===== src/rtl/gp_reg_write_seq_if.sv =====
// gp_reg_write_seq_if: request handshake and register-bank bus of the write sequencer
// master: decode side (drives req_*, observes status and bus)
// slave : sequencer side (accepts req_*, drives req_ready, di, di_oe, w_clk, reg_n_rst, busy, err)
interface gp_reg_write_seq_if #(
  parameter int NUM_REGS = 4,
  parameter int DATA_W   = 8
);
  localparam int IDX_W = NUM_REGS > 1 ? $clog2(NUM_REGS) : 1;
  logic              req_valid;
  logic              req_ready;
  logic [IDX_W-1:0]  req_idx;
  logic [DATA_W-1:0] req_data;
  logic              req_clear;
  logic [DATA_W-1:0] di;
  logic              di_oe;
  logic [NUM_REGS-1:0] w_clk;
  logic              reg_n_rst;
  logic              busy;
  logic              err;
  modport master (output req_valid, req_idx, req_data, req_clear,
                  input  req_ready, di, di_oe, w_clk, reg_n_rst, busy, err);
  modport slave  (input  req_valid, req_idx, req_data, req_clear,
                  output req_ready, di, di_oe, w_clk, reg_n_rst, busy, err);
endinterface


===== src/rtl/gp_reg_write_seq.sv =====
// gp_reg_write_seq: queues register write/clear requests and sequences TTL-safe write cycles
// clk   : system clock, rising edge
// n_rst : synchronous active-low reset
// bus   : slave side of gp_reg_write_seq_if (req_* handshake in, di/di_oe/w_clk/reg_n_rst/busy/err out)
module gp_reg_write_seq #(
  parameter int NUM_REGS     = 4,
  parameter int DATA_W       = 8,
  parameter int FIFO_DEPTH   = 2,
  parameter int SETUP_CYCLES = 1,
  parameter int HOLD_CYCLES  = 1
) (
  input logic clk,
  input logic n_rst,
  gp_reg_write_seq_if.slave bus
);
  localparam int IDX_W = NUM_REGS > 1 ? $clog2(NUM_REGS) : 1;
  localparam int AW    = $clog2(FIFO_DEPTH);
  localparam int EW    = 1 + IDX_W + DATA_W;
  localparam int MAXC  = SETUP_CYCLES > HOLD_CYCLES ? SETUP_CYCLES : HOLD_CYCLES;
  localparam int CW    = $clog2(MAXC + 1);
  localparam logic [1:0] S_IDLE   = 2'd0;
  localparam logic [1:0] S_SETUP  = 2'd1;
  localparam logic [1:0] S_STROBE = 2'd2;
  localparam logic [1:0] S_HOLD   = 2'd3;
  logic [EW-1:0]       r_mem [FIFO_DEPTH];
  logic [AW:0]         r_wp, r_rp;
  logic                r_init;
  logic [1:0]          r_state;
  logic [CW-1:0]       r_cnt;
  logic                r_clr;
  logic [IDX_W-1:0]    r_idx;
  logic [DATA_W-1:0]   r_di;
  logic                r_di_oe;
  logic [NUM_REGS-1:0] r_w_clk;
  logic                r_reg_n_rst;
  logic                r_err;
  logic                w_empty, w_full, w_valid_idx, w_acc, w_push, w_pop;
  logic                w_setup_done, w_hold_done;
  logic [EW-1:0]       w_head;
  assign w_empty      = r_wp == r_rp;
  assign w_full       = (r_wp ^ r_rp) == {1'b1, {AW{1'b0}}};
  assign w_valid_idx  = 32'(bus.req_idx) < NUM_REGS;
  assign w_acc        = bus.req_valid & bus.req_ready;
  assign w_push       = w_acc & (bus.req_clear | w_valid_idx);
  assign w_setup_done = r_cnt == CW'(SETUP_CYCLES - 1);
  assign w_hold_done  = r_cnt == CW'(HOLD_CYCLES - 1);
  // Pop only when the bus is free: from IDLE, or at the end of HOLD for back-to-back cycles
  assign w_pop        = !w_empty & ((r_state == S_IDLE) | ((r_state == S_HOLD) & w_hold_done));
  assign w_head       = r_mem[r_rp[AW-1:0]];
  // r_init holds ready low for the cycle following a reset edge
  assign bus.req_ready = r_init & !w_full;
  assign bus.di        = r_di;
  assign bus.di_oe     = r_di_oe;
  assign bus.w_clk     = r_w_clk;
  assign bus.reg_n_rst = r_reg_n_rst;
  assign bus.err       = r_err;
  assign bus.busy      = (r_state != S_IDLE) | !w_empty;
  always_ff @(posedge clk)
    if (w_push) r_mem[r_wp[AW-1:0]] <= {bus.req_clear, bus.req_idx, bus.req_data};
  always_ff @(posedge clk) begin
    if (!n_rst) begin
      r_wp        <= '0;
      r_rp        <= '0;
      r_init      <= 1'b0;
      r_state     <= S_IDLE;
      r_cnt       <= '0;
      r_clr       <= 1'b0;
      r_idx       <= '0;
      r_di        <= '0;
      r_di_oe     <= 1'b0;
      r_w_clk     <= '0;
      r_reg_n_rst <= 1'b1;
      r_err       <= 1'b0;
    end else begin
      r_init <= 1'b1;
      r_err  <= w_acc & !bus.req_clear & !w_valid_idx;
      if (w_push) r_wp <= r_wp + 1'b1;
      if (w_pop) begin
        r_rp    <= r_rp + 1'b1;
        r_state <= S_SETUP;
        r_cnt   <= '0;
        r_clr   <= w_head[EW-1];
        r_idx   <= w_head[DATA_W +: IDX_W];
        r_di    <= w_head[EW-1] ? '0 : w_head[DATA_W-1:0];
        r_di_oe <= !w_head[EW-1];
      end else if (r_state == S_SETUP) begin
        if (w_setup_done) begin
          r_state     <= S_STROBE;
          r_w_clk     <= r_clr ? '0 : NUM_REGS'(1) << r_idx;
          r_reg_n_rst <= !r_clr;
        end else r_cnt <= r_cnt + 1'b1;
      end else if (r_state == S_STROBE) begin
        r_state     <= S_HOLD;
        r_cnt       <= '0;
        r_w_clk     <= '0;
        r_reg_n_rst <= 1'b1;
      end else if (r_state == S_HOLD) begin
        if (w_hold_done) begin
          r_state <= S_IDLE;
          r_di    <= '0;
          r_di_oe <= 1'b0;
        end else r_cnt <= r_cnt + 1'b1;
      end
    end
  end
endmodule


===== src/flat_wrapper.sv =====
// flat-port wrapper written by rule: the top's interface ports become plain ports
module gp_reg_write_seq_flat 
#(
  parameter int NUM_REGS     = 4,
  parameter int DATA_W       = 8,
  parameter int FIFO_DEPTH   = 2,
  parameter int SETUP_CYCLES = 1,
  parameter int HOLD_CYCLES  = 1
)
  (clk, n_rst, bus_req_valid, bus_req_idx, bus_req_data, bus_req_clear, bus_req_ready, bus_di, bus_di_oe, bus_w_clk, bus_reg_n_rst, bus_busy, bus_err);
  gp_reg_write_seq_if #(.NUM_REGS(NUM_REGS), .DATA_W(DATA_W)) bus_i ();
  input logic clk;
  input logic n_rst;
  input wire logic [$bits(bus_i.req_valid)-1:0] bus_req_valid;
  input wire logic [$bits(bus_i.req_idx)-1:0] bus_req_idx;
  input wire logic [$bits(bus_i.req_data)-1:0] bus_req_data;
  input wire logic [$bits(bus_i.req_clear)-1:0] bus_req_clear;
  output wire logic [$bits(bus_i.req_ready)-1:0] bus_req_ready;
  output wire logic [$bits(bus_i.di)-1:0] bus_di;
  output wire logic [$bits(bus_i.di_oe)-1:0] bus_di_oe;
  output wire logic [$bits(bus_i.w_clk)-1:0] bus_w_clk;
  output wire logic [$bits(bus_i.reg_n_rst)-1:0] bus_reg_n_rst;
  output wire logic [$bits(bus_i.busy)-1:0] bus_busy;
  output wire logic [$bits(bus_i.err)-1:0] bus_err;
  assign bus_i.req_valid = bus_req_valid;
  assign bus_i.req_idx = bus_req_idx;
  assign bus_i.req_data = bus_req_data;
  assign bus_i.req_clear = bus_req_clear;
  assign bus_req_ready = bus_i.req_ready;
  assign bus_di = bus_i.di;
  assign bus_di_oe = bus_i.di_oe;
  assign bus_w_clk = bus_i.w_clk;
  assign bus_reg_n_rst = bus_i.reg_n_rst;
  assign bus_busy = bus_i.busy;
  assign bus_err = bus_i.err;
  gp_reg_write_seq #(.NUM_REGS(NUM_REGS), .DATA_W(DATA_W), .FIFO_DEPTH(FIFO_DEPTH), .SETUP_CYCLES(SETUP_CYCLES), .HOLD_CYCLES(HOLD_CYCLES)) u_core (.clk(clk), .n_rst(n_rst), .bus(bus_i));
endmodule

===== config.mk =====
export PLATFORM = ihp-sg13g2
export DESIGN_NAME = gp_reg_write_seq_flat
export DESIGN_NICKNAME = d
export VERILOG_FILES = /design/src/rtl/gp_reg_write_seq_if.sv /design/src/rtl/gp_reg_write_seq.sv /design/src/flat_wrapper.sv
export SDC_FILE = /design/constraint.sdc
export NUM_CORES = 1
export LEC_CHECK = 0
export BUFFER_PORTS_ARGS = -buffer_cell sg13g2_buf_2
export CAP_MARGIN = 20
export CORE_MARGIN = 20
export CORE_UTILIZATION = 50
export CTS_CLUSTER_DIAMETER = 80
export CTS_CLUSTER_SIZE = 5
export DETAILED_ROUTE_END_ITERATION = 7
export GPL_ROUTABILITY_DRIVEN = 1
export PLACE_DENSITY = 0.74
export SETUP_SLACK_MARGIN = 0.15
export SLEW_MARGIN = 40
export SYNTH_ARGS = -nofsm -noshare
export SYNTH_HDL_FRONTEND = slang
export SYNTH_SLANG_ARGS = --single-unit

===== constraint.sdc =====
create_clock -name clk -period 1.7 [get_ports clk]
set_clock_uncertainty 0.2 [all_clocks]
set_input_delay 0.085 -clock clk [delete_from_list [all_inputs] [get_ports clk]]
set_output_delay 0.085 -clock clk [all_outputs]
set_load 0.1 [all_outputs]

===== ihp-sg13g2_excerpts/config.mk =====
# Excerpt of ihp-sg13g2/config.mk
# The design's config.mk overrides what is set with ?=.
export DONT_USE_CELLS += \
sg13g2_lgcp_1 \
sg13g2_sighold \
sg13g2_slgcp_1 \
sg13g2_dfrbp_2
export MIN_ROUTING_LAYER    ?= Metal2
export MAX_ROUTING_LAYER    ?= Metal5

===== ihp-sg13g2_excerpts/tech.lef =====
# Excerpt of ihp-sg13g2/lef/sg13g2_tech.lef
LAYER Metal1
  TYPE ROUTING ;
  DIRECTION HORIZONTAL ;
  PITCH 0.42 ;
  WIDTH 0.16 ;
END Metal1
LAYER Metal2
  TYPE ROUTING ;
  DIRECTION VERTICAL ;
  PITCH 0.48 ;
  WIDTH 0.20 ;
END Metal2
LAYER Metal3
  TYPE ROUTING ;
  DIRECTION HORIZONTAL ;
  PITCH 0.42 ;
  WIDTH 0.20 ;
END Metal3
LAYER Metal4
  TYPE ROUTING ;
  DIRECTION VERTICAL ;
  PITCH 0.48 ;
  WIDTH 0.20 ;
END Metal4
LAYER Metal5
  TYPE ROUTING ;
  DIRECTION HORIZONTAL ;
  PITCH 0.42 ;
  WIDTH 0.20 ;
END Metal5
# Excerpt of ihp-sg13g2/lef/sg13g2_stdcell.lef
SITE CoreSite
  CLASS CORE ;
  SIZE 0.48 BY 3.78 ;
END CoreSite

===== ihp-sg13g2_excerpts/setRC.tcl =====
# Excerpt of ihp-sg13g2/setRC.tcl
# kohm/um and pF/um, for estimates until the routed wires are extracted.
set_layer_rc -layer Metal2 -resistance 2.53519E-03 -capacitance 1.69121E-04
set_layer_rc -layer Metal3 -resistance 1.54329E-03 -capacitance 1.82832E-04
set_layer_rc -layer Metal4 -resistance 6.31424E-04 -capacitance 1.66454E-04
set_layer_rc -layer Metal5 -resistance 6.84051E-04 -capacitance 8.57431E-05
set_wire_rc -signal -resistance 2.07259E-03 -capacitance 1.73072E-04
set_wire_rc -clock -resistance 2.48603E-03 -capacitance 1.44812E-04

===== ihp-sg13g2_excerpts/cells.lib =====
/* An excerpt, not the whole library; the values are those that the flow read. It holds, for a
   selection of cell families, the type with the most total area after synthesis. It also covers
   part of the worst setup path after layout. Some of that path's arcs have their delay table, in
   full. Other cells, attributes and tables are omitted. */
/* ihp-sg13g2/lib/sg13g2_stdcell_typ_1p20V_25C.lib */
library (sg13g2_stdcell_typ_1p20V_25C) {
  delay_model : table_lookup;
  capacitive_load_unit (1,pf);
  leakage_power_unit : "1pW";
  time_unit : "1ns";
  voltage_unit : "1V";
  input_threshold_pct_fall : 50;
  input_threshold_pct_rise : 50;
  nom_temperature : 25;
  nom_voltage : 1.2;
  output_threshold_pct_fall : 50;
  output_threshold_pct_rise : 50;
  slew_lower_threshold_pct_fall : 20;
  slew_lower_threshold_pct_rise : 20;
  slew_upper_threshold_pct_fall : 80;
  slew_upper_threshold_pct_rise : 80;
  operating_conditions (sg13g2_stdcell_typ_1p20V_25C) {
    process : 1;
    temperature : 25;
    voltage : 1.2;
  }
  lu_table_template (TIMING_DELAY_7x7ds1) {
    variable_1 : input_net_transition;
    variable_2 : total_output_net_capacitance;
  }
  cell (sg13g2_a21o_1) {
    area : 12.7008;
    cell_leakage_power : 158.296;
    pin (X) {
      direction : "output";
      function : "((A1*A2)+B1)";
      max_capacitance : 0.3;
    }
    pin (A1) {
      direction : "input";
      capacitance : 0.00271758;
    }
    pin (A2) {
      direction : "input";
      capacitance : 0.00280734;
    }
    pin (B1) {
      direction : "input";
      capacitance : 0.00263163;
    }
  }
  cell (sg13g2_buf_2) {
    area : 9.072;
    pin (X) {
      direction : "output";
      function : "A";
      max_capacitance : 0.6;
      timing () {
        related_pin : "A";
        timing_sense : positive_unate;
        timing_type : combinational;
        cell_fall (TIMING_DELAY_7x7ds1) {
          index_1 ("0.0186, 0.0966, 0.174, 0.3294, 0.6408, 1.263, 2.5074");
          index_2 ("0.001, 0.0468, 0.078, 0.1296, 0.216, 0.36, 0.6");
          values ( \
            "0.0610477, 0.122568, 0.157706, 0.215185, 0.311077, 0.470558, 0.736255", \
            "0.0973287, 0.160149, 0.195372, 0.252816, 0.348678, 0.508213, 0.773823", \
            "0.121182, 0.185907, 0.221283, 0.278717, 0.374545, 0.533945, 0.799671", \
            "0.154834, 0.224317, 0.259635, 0.317004, 0.4127, 0.572011, 0.837483", \
            "0.200369, 0.278554, 0.314848, 0.371552, 0.466412, 0.625818, 0.890958", \
            "0.25536, 0.348347, 0.386094, 0.442896, 0.537948, 0.696205, 0.961124", \
            "0.323575, 0.436744, 0.478766, 0.539276, 0.635419, 0.794093, 1.05872" \
          );
        }
      }
    }
    pin (A) {
      direction : "input";
      capacitance : 0.00261926;
    }
  }
  cell (sg13g2_dfrbpq_1) {
    area : 48.9888;
    cell_leakage_power : 510.516;
    pin (Q) {
      direction : "output";
      function : "IQ";
      max_capacitance : 0.3;
      timing () {
        related_pin : "CLK";
        timing_sense : non_unate;
        timing_type : rising_edge;
        cell_rise (TIMING_DELAY_7x7ds1) {
          index_1 ("0.0186, 0.0966, 0.174, 0.3294, 0.6408, 1.263, 2.5074");
          index_2 ("0.001, 0.0234, 0.039, 0.0648, 0.108, 0.18, 0.3");
          values ( \
            "0.156312, 0.221556, 0.264872, 0.336742, 0.456284, 0.655461, 0.98727", \
            "0.193883, 0.259702, 0.303134, 0.374646, 0.494267, 0.693571, 1.02603", \
            "0.219552, 0.28525, 0.328671, 0.400172, 0.519756, 0.718981, 1.05283", \
            "0.258003, 0.323679, 0.367198, 0.438686, 0.558207, 0.75734, 1.0894", \
            "0.313349, 0.378983, 0.422406, 0.494019, 0.613563, 0.812697, 1.14462", \
            "0.389671, 0.455303, 0.498808, 0.570266, 0.689911, 0.889149, 1.22102", \
            "0.492522, 0.55849, 0.601935, 0.673454, 0.793027, 0.992345, 1.32417" \
          );
        }
      }
    }
    pin (CLK) {
      direction : "input";
      capacitance : 0.00276968;
    }
    pin (D) {
      direction : "input";
      capacitance : 0.00141962;
    }
    pin (RESET_B) {
      direction : "input";
      capacitance : 0.00508666;
    }
    ff (IQ,IQN) {
      clear : "RESET_B'";
      clocked_on : "CLK";
      next_state : "D";
    }
  }
  cell (sg13g2_mux2_1) {
    area : 18.144;
    cell_leakage_power : 246.339;
    pin (X) {
      direction : "output";
      function : "(!S*A0)+(S*A1)";
      max_capacitance : 0.3;
    }
    pin (A0) {
      direction : "input";
      capacitance : 0.00278055;
    }
    pin (A1) {
      direction : "input";
      capacitance : 0.00288461;
    }
    pin (S) {
      direction : "input";
      capacitance : 0.00505031;
    }
  }
  cell (sg13g2_xnor2_1) {
    area : 14.5152;
    pin (Y) {
      direction : "output";
      function : "!(A^B)";
      max_capacitance : 0.3;
      timing () {
        related_pin : "A";
        timing_sense : non_unate;
        timing_type : combinational;
        cell_rise (TIMING_DELAY_7x7ds1) {
          index_1 ("0.0186, 0.0966, 0.174, 0.3294, 0.6408, 1.263, 2.5074");
          index_2 ("0.001, 0.0234, 0.039, 0.0648, 0.108, 0.18, 0.3");
          values ( \
            "0.0543961, 0.186415, 0.276347, 0.425112, 0.673708, 1.0878, 1.77715", \
            "0.0819378, 0.218583, 0.308879, 0.457737, 0.706543, 1.12047, 1.81123", \
            "0.0990472, 0.246367, 0.337443, 0.486359, 0.735361, 1.15033, 1.8393", \
            "0.12188, 0.295512, 0.392438, 0.544284, 0.793939, 1.20834, 1.89846", \
            "0.150674, 0.374493, 0.486539, 0.652652, 0.911142, 1.32857, 2.01918", \
            "0.186094, 0.487448, 0.627663, 0.825129, 1.11529, 1.55645, 2.25615", \
            "0.232454, 0.638056, 0.827124, 1.08221, 1.43543, 1.94333, 2.70026" \
          );
        }
      }
    }
    pin (A) {
      direction : "input";
      capacitance : 0.00562179;
    }
    pin (B) {
      direction : "input";
      capacitance : 0.00508831;
    }
  }
}

**Word level (Yosys, flattened, before mapping)**

Memories as Yosys holds them, arrays and structs flattened. A register that Yosys moved wholly into a read port is not among the register bits.
Index checks and enable logic that the tools add are counted.

- Word-level logic and storage cells: 87
- Input port bits: 14
- Memories kept: 1
- Memory bits (writable): 22
- Flip-flop bits (word level): 25
- Output and inout port bits: 17

Memory list:

| memory | depth | width | rd ports | clocked after Yosys merged registers in | wr ports | RTL line | text |
|---|---|---|---|---|---|---|---|
| u_core.r_mem | 2 | 11 | 1 | 1 | 1 | gp_reg_write_seq.sv:25 | `logic [EW-1:0] r_mem [FIFO_DEPTH];` |

- Bitwise logic cells: 10
- $add $sub $neg: 3
- Shift operators: 1
- Multiplexer cells: 33
- Reduce and logical (&&, ||, !) cells: 15
- Equal/unequal tests: 12

Operators by type and width:

| kind | number |
|---|---|
| 2-to-1 mux 8 bit | 6 |
| 2-to-1 mux 1 bit | 18 |
| 2-to-1 mux 4 bit | 4 |
| 2-to-1 mux 2 bit | 5 |
| AND reduction 3 bit | 3 |
| == test 2 bit (second input constant) | 3 |
| != test 2 bit (second input constant) | 3 |
| != test 3 bit (second input constant) | 2 |
| nonzero test 2 bit | 3 |
| adder 2 x 1 -> 2 bit (second input constant) | 2 |
| bitwise AND 1 bit | 4 |
| zero test 1 bit | 4 |
| != test 2 x 1 -> 1 bit (second input constant) | 2 |
| AND reduction 4 bit | 1 |
| nonzero test 4 bit | 1 |
| << shifter 1 x 2 -> 4 bit (first input constant) | 1 |
| NOT 1 bit | 3 |
| nonzero test 3 bit | 1 |
| == test 2 x 1 -> 1 bit (second input constant) | 1 |
| == test 2 bit | 1 |
| zero test 2 bit | 1 |
| OR 1 bit | 2 |
| OR reduction 2 bit | 1 |
| XOR 2 bit | 1 |
| adder 1 bit (second input constant) | 1 |

**Logic depth before layout (Yosys ltp)**

- Depth in word-level cells: 7
- Depth in mapped cells: 5

**Least setup slack after synthesis**

OpenSTA, ideal clock, no wires.

- Kind: register to output
- Start: reg u_core.r_rp[0]
- End: out bus_req_ready
- Stages on the path, launching flop included: 3
- Arrival: 0.998 ns
- Slack: 0.417 ns
- Path buffers: 0
- Cell sequence: dfrbpq_1 > xnor2_1 > a21oi_1

- Cells in the longest elaborated chain, start to end: 4

Ends and longest elaborated chain:

| element | RTL line | text |
|---|---|---|
| from (decl) | gp_reg_write_seq.sv:26 | `logic [AW:0] r_wp, r_rp;` |
| from (signal assigned) | gp_reg_write_seq.sv:79 | `r_rp <= r_rp + 1'b1;` |
| XOR 2 bit | gp_reg_write_seq.sv:41 | `assign w_full = (r_wp ^ r_rp) == {1'b1, {AW{1'b0}}};` |
| == test 2 bit | gp_reg_write_seq.sv:41 |  |
| zero test 1 bit | gp_reg_write_seq.sv:51 | `assign bus.req_ready = r_init & !w_full;` |
| bitwise AND 1 bit | gp_reg_write_seq.sv:51 |  |
| to (decl) | flat_wrapper.sv:18 | `output wire logic [$bits(bus_i.req_ready)-1:0] bus_req_ready;` |

No other way between the ends.

**Worst setup path after layout**

- Start: reg u_core.r_wp[1]
- End: out bus_busy

- Cells in the longest elaborated chain, start to end: 3

Ends and longest elaborated chain:

| element | RTL line | text |
|---|---|---|
| from (decl) | gp_reg_write_seq.sv:26 |  |
| from (signal assigned) | gp_reg_write_seq.sv:77 | `if (w_push) r_wp <= r_wp + 1'b1;` |
| == test 2 bit | gp_reg_write_seq.sv:40 | `assign w_empty = r_wp == r_rp;` |
| zero test 1 bit | gp_reg_write_seq.sv:57 | `assign bus.busy = (r_state != S_IDLE) \| !w_empty;` |
| OR 1 bit | gp_reg_write_seq.sv:57 |  |
| to (decl) | flat_wrapper.sv:23 | `output wire logic [$bits(bus_i.busy)-1:0] bus_busy;` |

No other way between the ends.

**Cells and area after synthesis, for the excerpt's cell types**

Cells by type:

| cell type | number | total area (µm²) |
|---|---|---|
| dfrbpq_1 | 47 | 2302.5 |
| mux2_1 | 33 | 598.8 |
| a21o_1 | 9 | 114.3 |
| xnor2_1 | 4 | 58.1 |
| buf_2 | 2 | 18.1 |
| types not in the excerpt (21) | 85 | 743.8 |
| total | 180 | 3835.5 |

**Worst setup path after layout, arc by arc**

With extracted wires. A load is pins plus wire; the timer also models wire resistance, so a delay can differ from the table's value at that load.

- Kind: register to output
- Clock arrival at the launching flip-flop: 0.2242 ns

Arc by arc:

| cell type | pins | transitions | wire delay to the input (ns) | slew at the input (ns) | load (pF) | cell delay (ns) |
|---|---|---|---|---|---|---|
| dfrbpq_1 | CLK->Q | rise->rise | 0.0000 | 0.0426 | 0.0236 | 0.2335 |
| xnor2_1 | A->Y | rise->rise | 0.0004 | 0.1017 | 0.0191 | 0.1939 |
| nand2_1 | A->Y | rise->fall | 0.0001 | 0.1844 | 0.0156 | 0.1565 |
| or2_1 | A->X | fall->fall | 0.0002 | 0.1273 | 0.0044 | 0.1401 |
| buf_2 | A->X | fall->fall | 0.0000 | 0.0326 | 0.1034 | 0.1908 |

- Arrival: 1.1424 ns
- Data required time: 1.4150 ns
- Slack: 0.2726 ns

==> flow_summary_export.csv <==
group,metric,value,unit
timing,finalHoldViolCount,0,
cts,cts_setup_buffers,0,
layout,syn_to_final_growth,24.65,%
setup_path,critical_path.max_fanout,4,
timing,setup_viol,0,
pwr,cellLeakagePower,0.1798,µW
floorplan,taps,0,
floorplan,core_area,0.007265,mm²
setup_path,critPathMaxStageDelay,0.23,ns
cts,cts_root_buffer,"buf_4",
synthesis,synth_cells,180,
layout,stdcell_count,282,
setup_path,crit_arrival,1.14,ns
global_route,grt_max_degree,9,
detailed_routing,route.metal3.wl,2637,µm
setup_path,cp.required,1.41,ns
layout,diodes,0,
layout,nFillCells,366,
detailed_routing,ant_nets,0,
global_route,antenna_found_initial,0,
timing,rsz0062_at_grt,"false",
detailed_routing,wl,5719,µm
timing,min_period,1.427,ns
floorplan,dieHeight,127.6,µm
hold_path,min_path_type,"primary input to flop",
detailed_routing,wl_per_cell,20.28,µm
cts,cts_tree,"done",
synthesis,ys_types,26,
timing,fin_setup_tns,0,ns
detailed_routing,drt_first_pass_iters,4,
timing,clock.fmax,700.6,MHz
cts,clock_latency,0.23,ns
place,io_buffers,29,
pwr,peakVddDrop,5.816,mV
outcome,status,"finished clean",
layout,design_area,0.004781,mm²
synthesis,ys.flop_type,"dfrbpq_1",
timing,relSlewSlack,89.76,%
detailed_routing,metal4WireLength,0,µm
global_route,grt_pass1_wl,9295,µm
global_route,grt.total_usage,5.266,%
detailed_routing,drc,0,
layout,multi_input_area,0.001372,mm²
setup_path,ff2ff_path_depth,5,
floorplan,die_area,0.01628,mm²
place,dpl_cell_area,0.004449,mm²
hold_path,min_from,"bus_req_valid",
detailed_routing,drt_iter0_drc,58,
synthesis,synth_area_leaders,"dfrbpq_1 (60%), mux2_1 (16%), a21o_1 (3.0%)",
detailed_routing,post_drt_via_cell_ratio,5.000,
cts,numCtsBuffers,9,
synthesis,syn_avg_cell_area,21.31,µm²
layout,drive_gt1_share,13.83,%
synthesis,synth_top_area_cell,"dfrbpq_1",
timing,drv_fanout,0,
floorplan,io_pins,31,
cts,cts_sinks,47,
timing,drv_slew,0,
timing,timing.final.ws_setup,0.2726,ns
setup_path,worst-setup-path-type,"flop to output port",
pwr,p_per_area,723.5,mW/mm²
hold_path,holdPathStages,5,
cts,ctsHoldBuffers,12,
floorplan,die_w,127.6,µm
layout,nets,297,
cts,cts_max_path_buffers,2,
detailed_routing,dr_total_vias,1410,
layout,regArea,0.002302,mm²
synthesis,synth.cell_area,0.003836,mm²
global_route,gr-total-overflow,0,
synthesis,synth_most_common_cell,"dfrbpq_1",
job,max_cap_viol_count,0,
cts,clk_pin_slew,0.04,ns
synthesis,ys_ff_latch,47,
hold_path,whs_endpoint,"u_core.r_wp[0]",
place,place_ws,0.4109,ns
floorplan,rows,22,
place,gp_congestion,0.4841,
timing,timing.final.crit_share,83.96,%
setup_path,reg2reg_from,"u_core.r_wp[1]",
place,dp_hpwl,4302,µm
place,dp.cells,260,
synthesis,synth_top_area_share,60.03,%
setup_path,start_kind,"flop",
synthesis,synth_common_cells,"dfrbpq_1 (47), mux2_1 (33), inv_1 (14)",
setup_path,reg2reg_to,"u_core.bus.di[0]",
setup_path,worstPathCellList,"xnor2_1 > nand2_1 > or2_1 > buf_2",
setup_path,cp-end-kind,"output port",
setup_path,slowest_stage,"dfrbpq_1",
floorplan,initial_core_util,52.80,%
cts,h-tree-depth,3,
timing,worstMarginPinSlew,0.2569,ns
synthesis,ys_warn_count,1,
synthesis,synth_seq_area_share,60.03,%
cts,post_cts_resized,0,
setup_path,reg2reg_slack,0.40,ns
global_route,grt_pass1_vias,1535,
detailed_routing,metal2_length,3081,µm
[cell type report]
type / count / share of cell area (%)
Inverter: 14 / 1.594
Timing Repair Buffer: 53 / 11.42
Clock inverter: 1 / 0.1139
Clock buffer: 9 / 2.732
Multi-Input combinational cell: 110 / 28.69
Sequential cell: 47 / 48.16
Tie cell: 48 / 7.287
[state kept, by name, indices dropped and copies added (netlist names), named ones only]
| signal | count |
|---|---|
| u_core.r_mem | 22 |
| u_core.bus.di | 8 |
| u_core.bus.w_clk | 4 |
| u_core.r_idx | 2 |
| u_core.r_rp | 2 |
| u_core.r_state | 2 |
| u_core.r_wp | 2 |
| u_core.bus.di_oe | 1 |
| u_core.bus.reg_n_rst | 1 |
| u_core.r_clr | 1 |
| u_core.r_init | 1 |
[cells by family (layout without fill, tap and decap cells)]
| logic type | count (synthesis) | count (layout) | synth area share [%] |
|---|---|---|---|
| flip-flops | 47 | 47 | 60.03 |
| AND/OR/NAND/NOR | 44 | 44 | 10.17 |
| multiplexers | 33 | 33 | 15.61 |
| AO/OA/AOI/OAI | 26 | 26 | 7.328 |
| buffers and inverters | 21 | 77 | 3.832 |
| XOR/XNOR | 7 | 7 | 2.649 |
| other | 2 | 48 | 0.3784 |
[how the worst max path moves through the flow]
stage / from / end / cells after the start
2_1_floorplan: u_core.r_rp[0] / bus_req_ready / 2
3_3_place_gp: u_core.r_wp[1] / u_core.r_mem[0][6] / 4
3_5_place_dp: u_core.r_wp[1] / u_core.bus.di[0] / 5
4_1_cts: u_core.r_wp[1] / bus_busy / 4
5_1_grt: u_core.r_wp[1] / bus_busy / 4
6_report: u_core.r_wp[1] / bus_busy / 4
[through the flow]
stage	hold WS (ns)	total power, µW	utilization [%]
after floorplan	-0.08277	2838	-
after global placement	0.08103	3034	61.24
after detailed placement	0.08211	3050	61.24
after CTS	0.002245	3487	65.81
after global routing	0.02265	3620	65.81
final	0.01472	3459	65.81
[cell usage in the layout, fill, tap and decap left out, drive strengths merged]
| cell | synthesis | final |
|---|---|---|
| nor2b | 8 | 8 |
| nand3 | 4 | 4 |
| dlygate4sd3 | 0 | 12 |
| buf | 7 | 50 |
| tiehi | 1 | 47 |
| nand3b | 1 | 1 |
| and2 | 5 | 5 |
| xor2 | 3 | 3 |
| dfrbpq | 47 | 47 |
| nand2b | 2 | 2 |
| and3 | 1 | 1 |
| o21ai | 5 | 5 |
| mux2 | 33 | 33 |
| nor2 | 3 | 3 |
| tielo | 1 | 1 |
| or2 | 2 | 2 |
| nand2 | 7 | 7 |
| xnor2 | 4 | 4 |
| a21o | 9 | 9 |
| a22oi | 4 | 4 |
| a21oi | 8 | 8 |
| nand4 | 1 | 1 |
| inv | 14 | 15 |
| nor3 | 10 | 10 |
[critical path, delay by kind of cell, from the launching register on]
kind	cells	cell delay [ns]
simple gates	2	0.30
flops	1	0.23
xor+xnor	1	0.19
buf+inv	1	0.19
[report_power, final]
group,internal (µW),switching (µW)
sequential,1920,126
combinational,371,617
clock,196,224
[metal layers]
metal	global-route usage, %	up-vias	share of wire [%]
Metal1	-	808	-
Metal2	13.38	602	54
Metal3	8.307	0	46
Metal4	0	0	0
Metal5	0	-	0
Power figures use the tool's default switching activity.
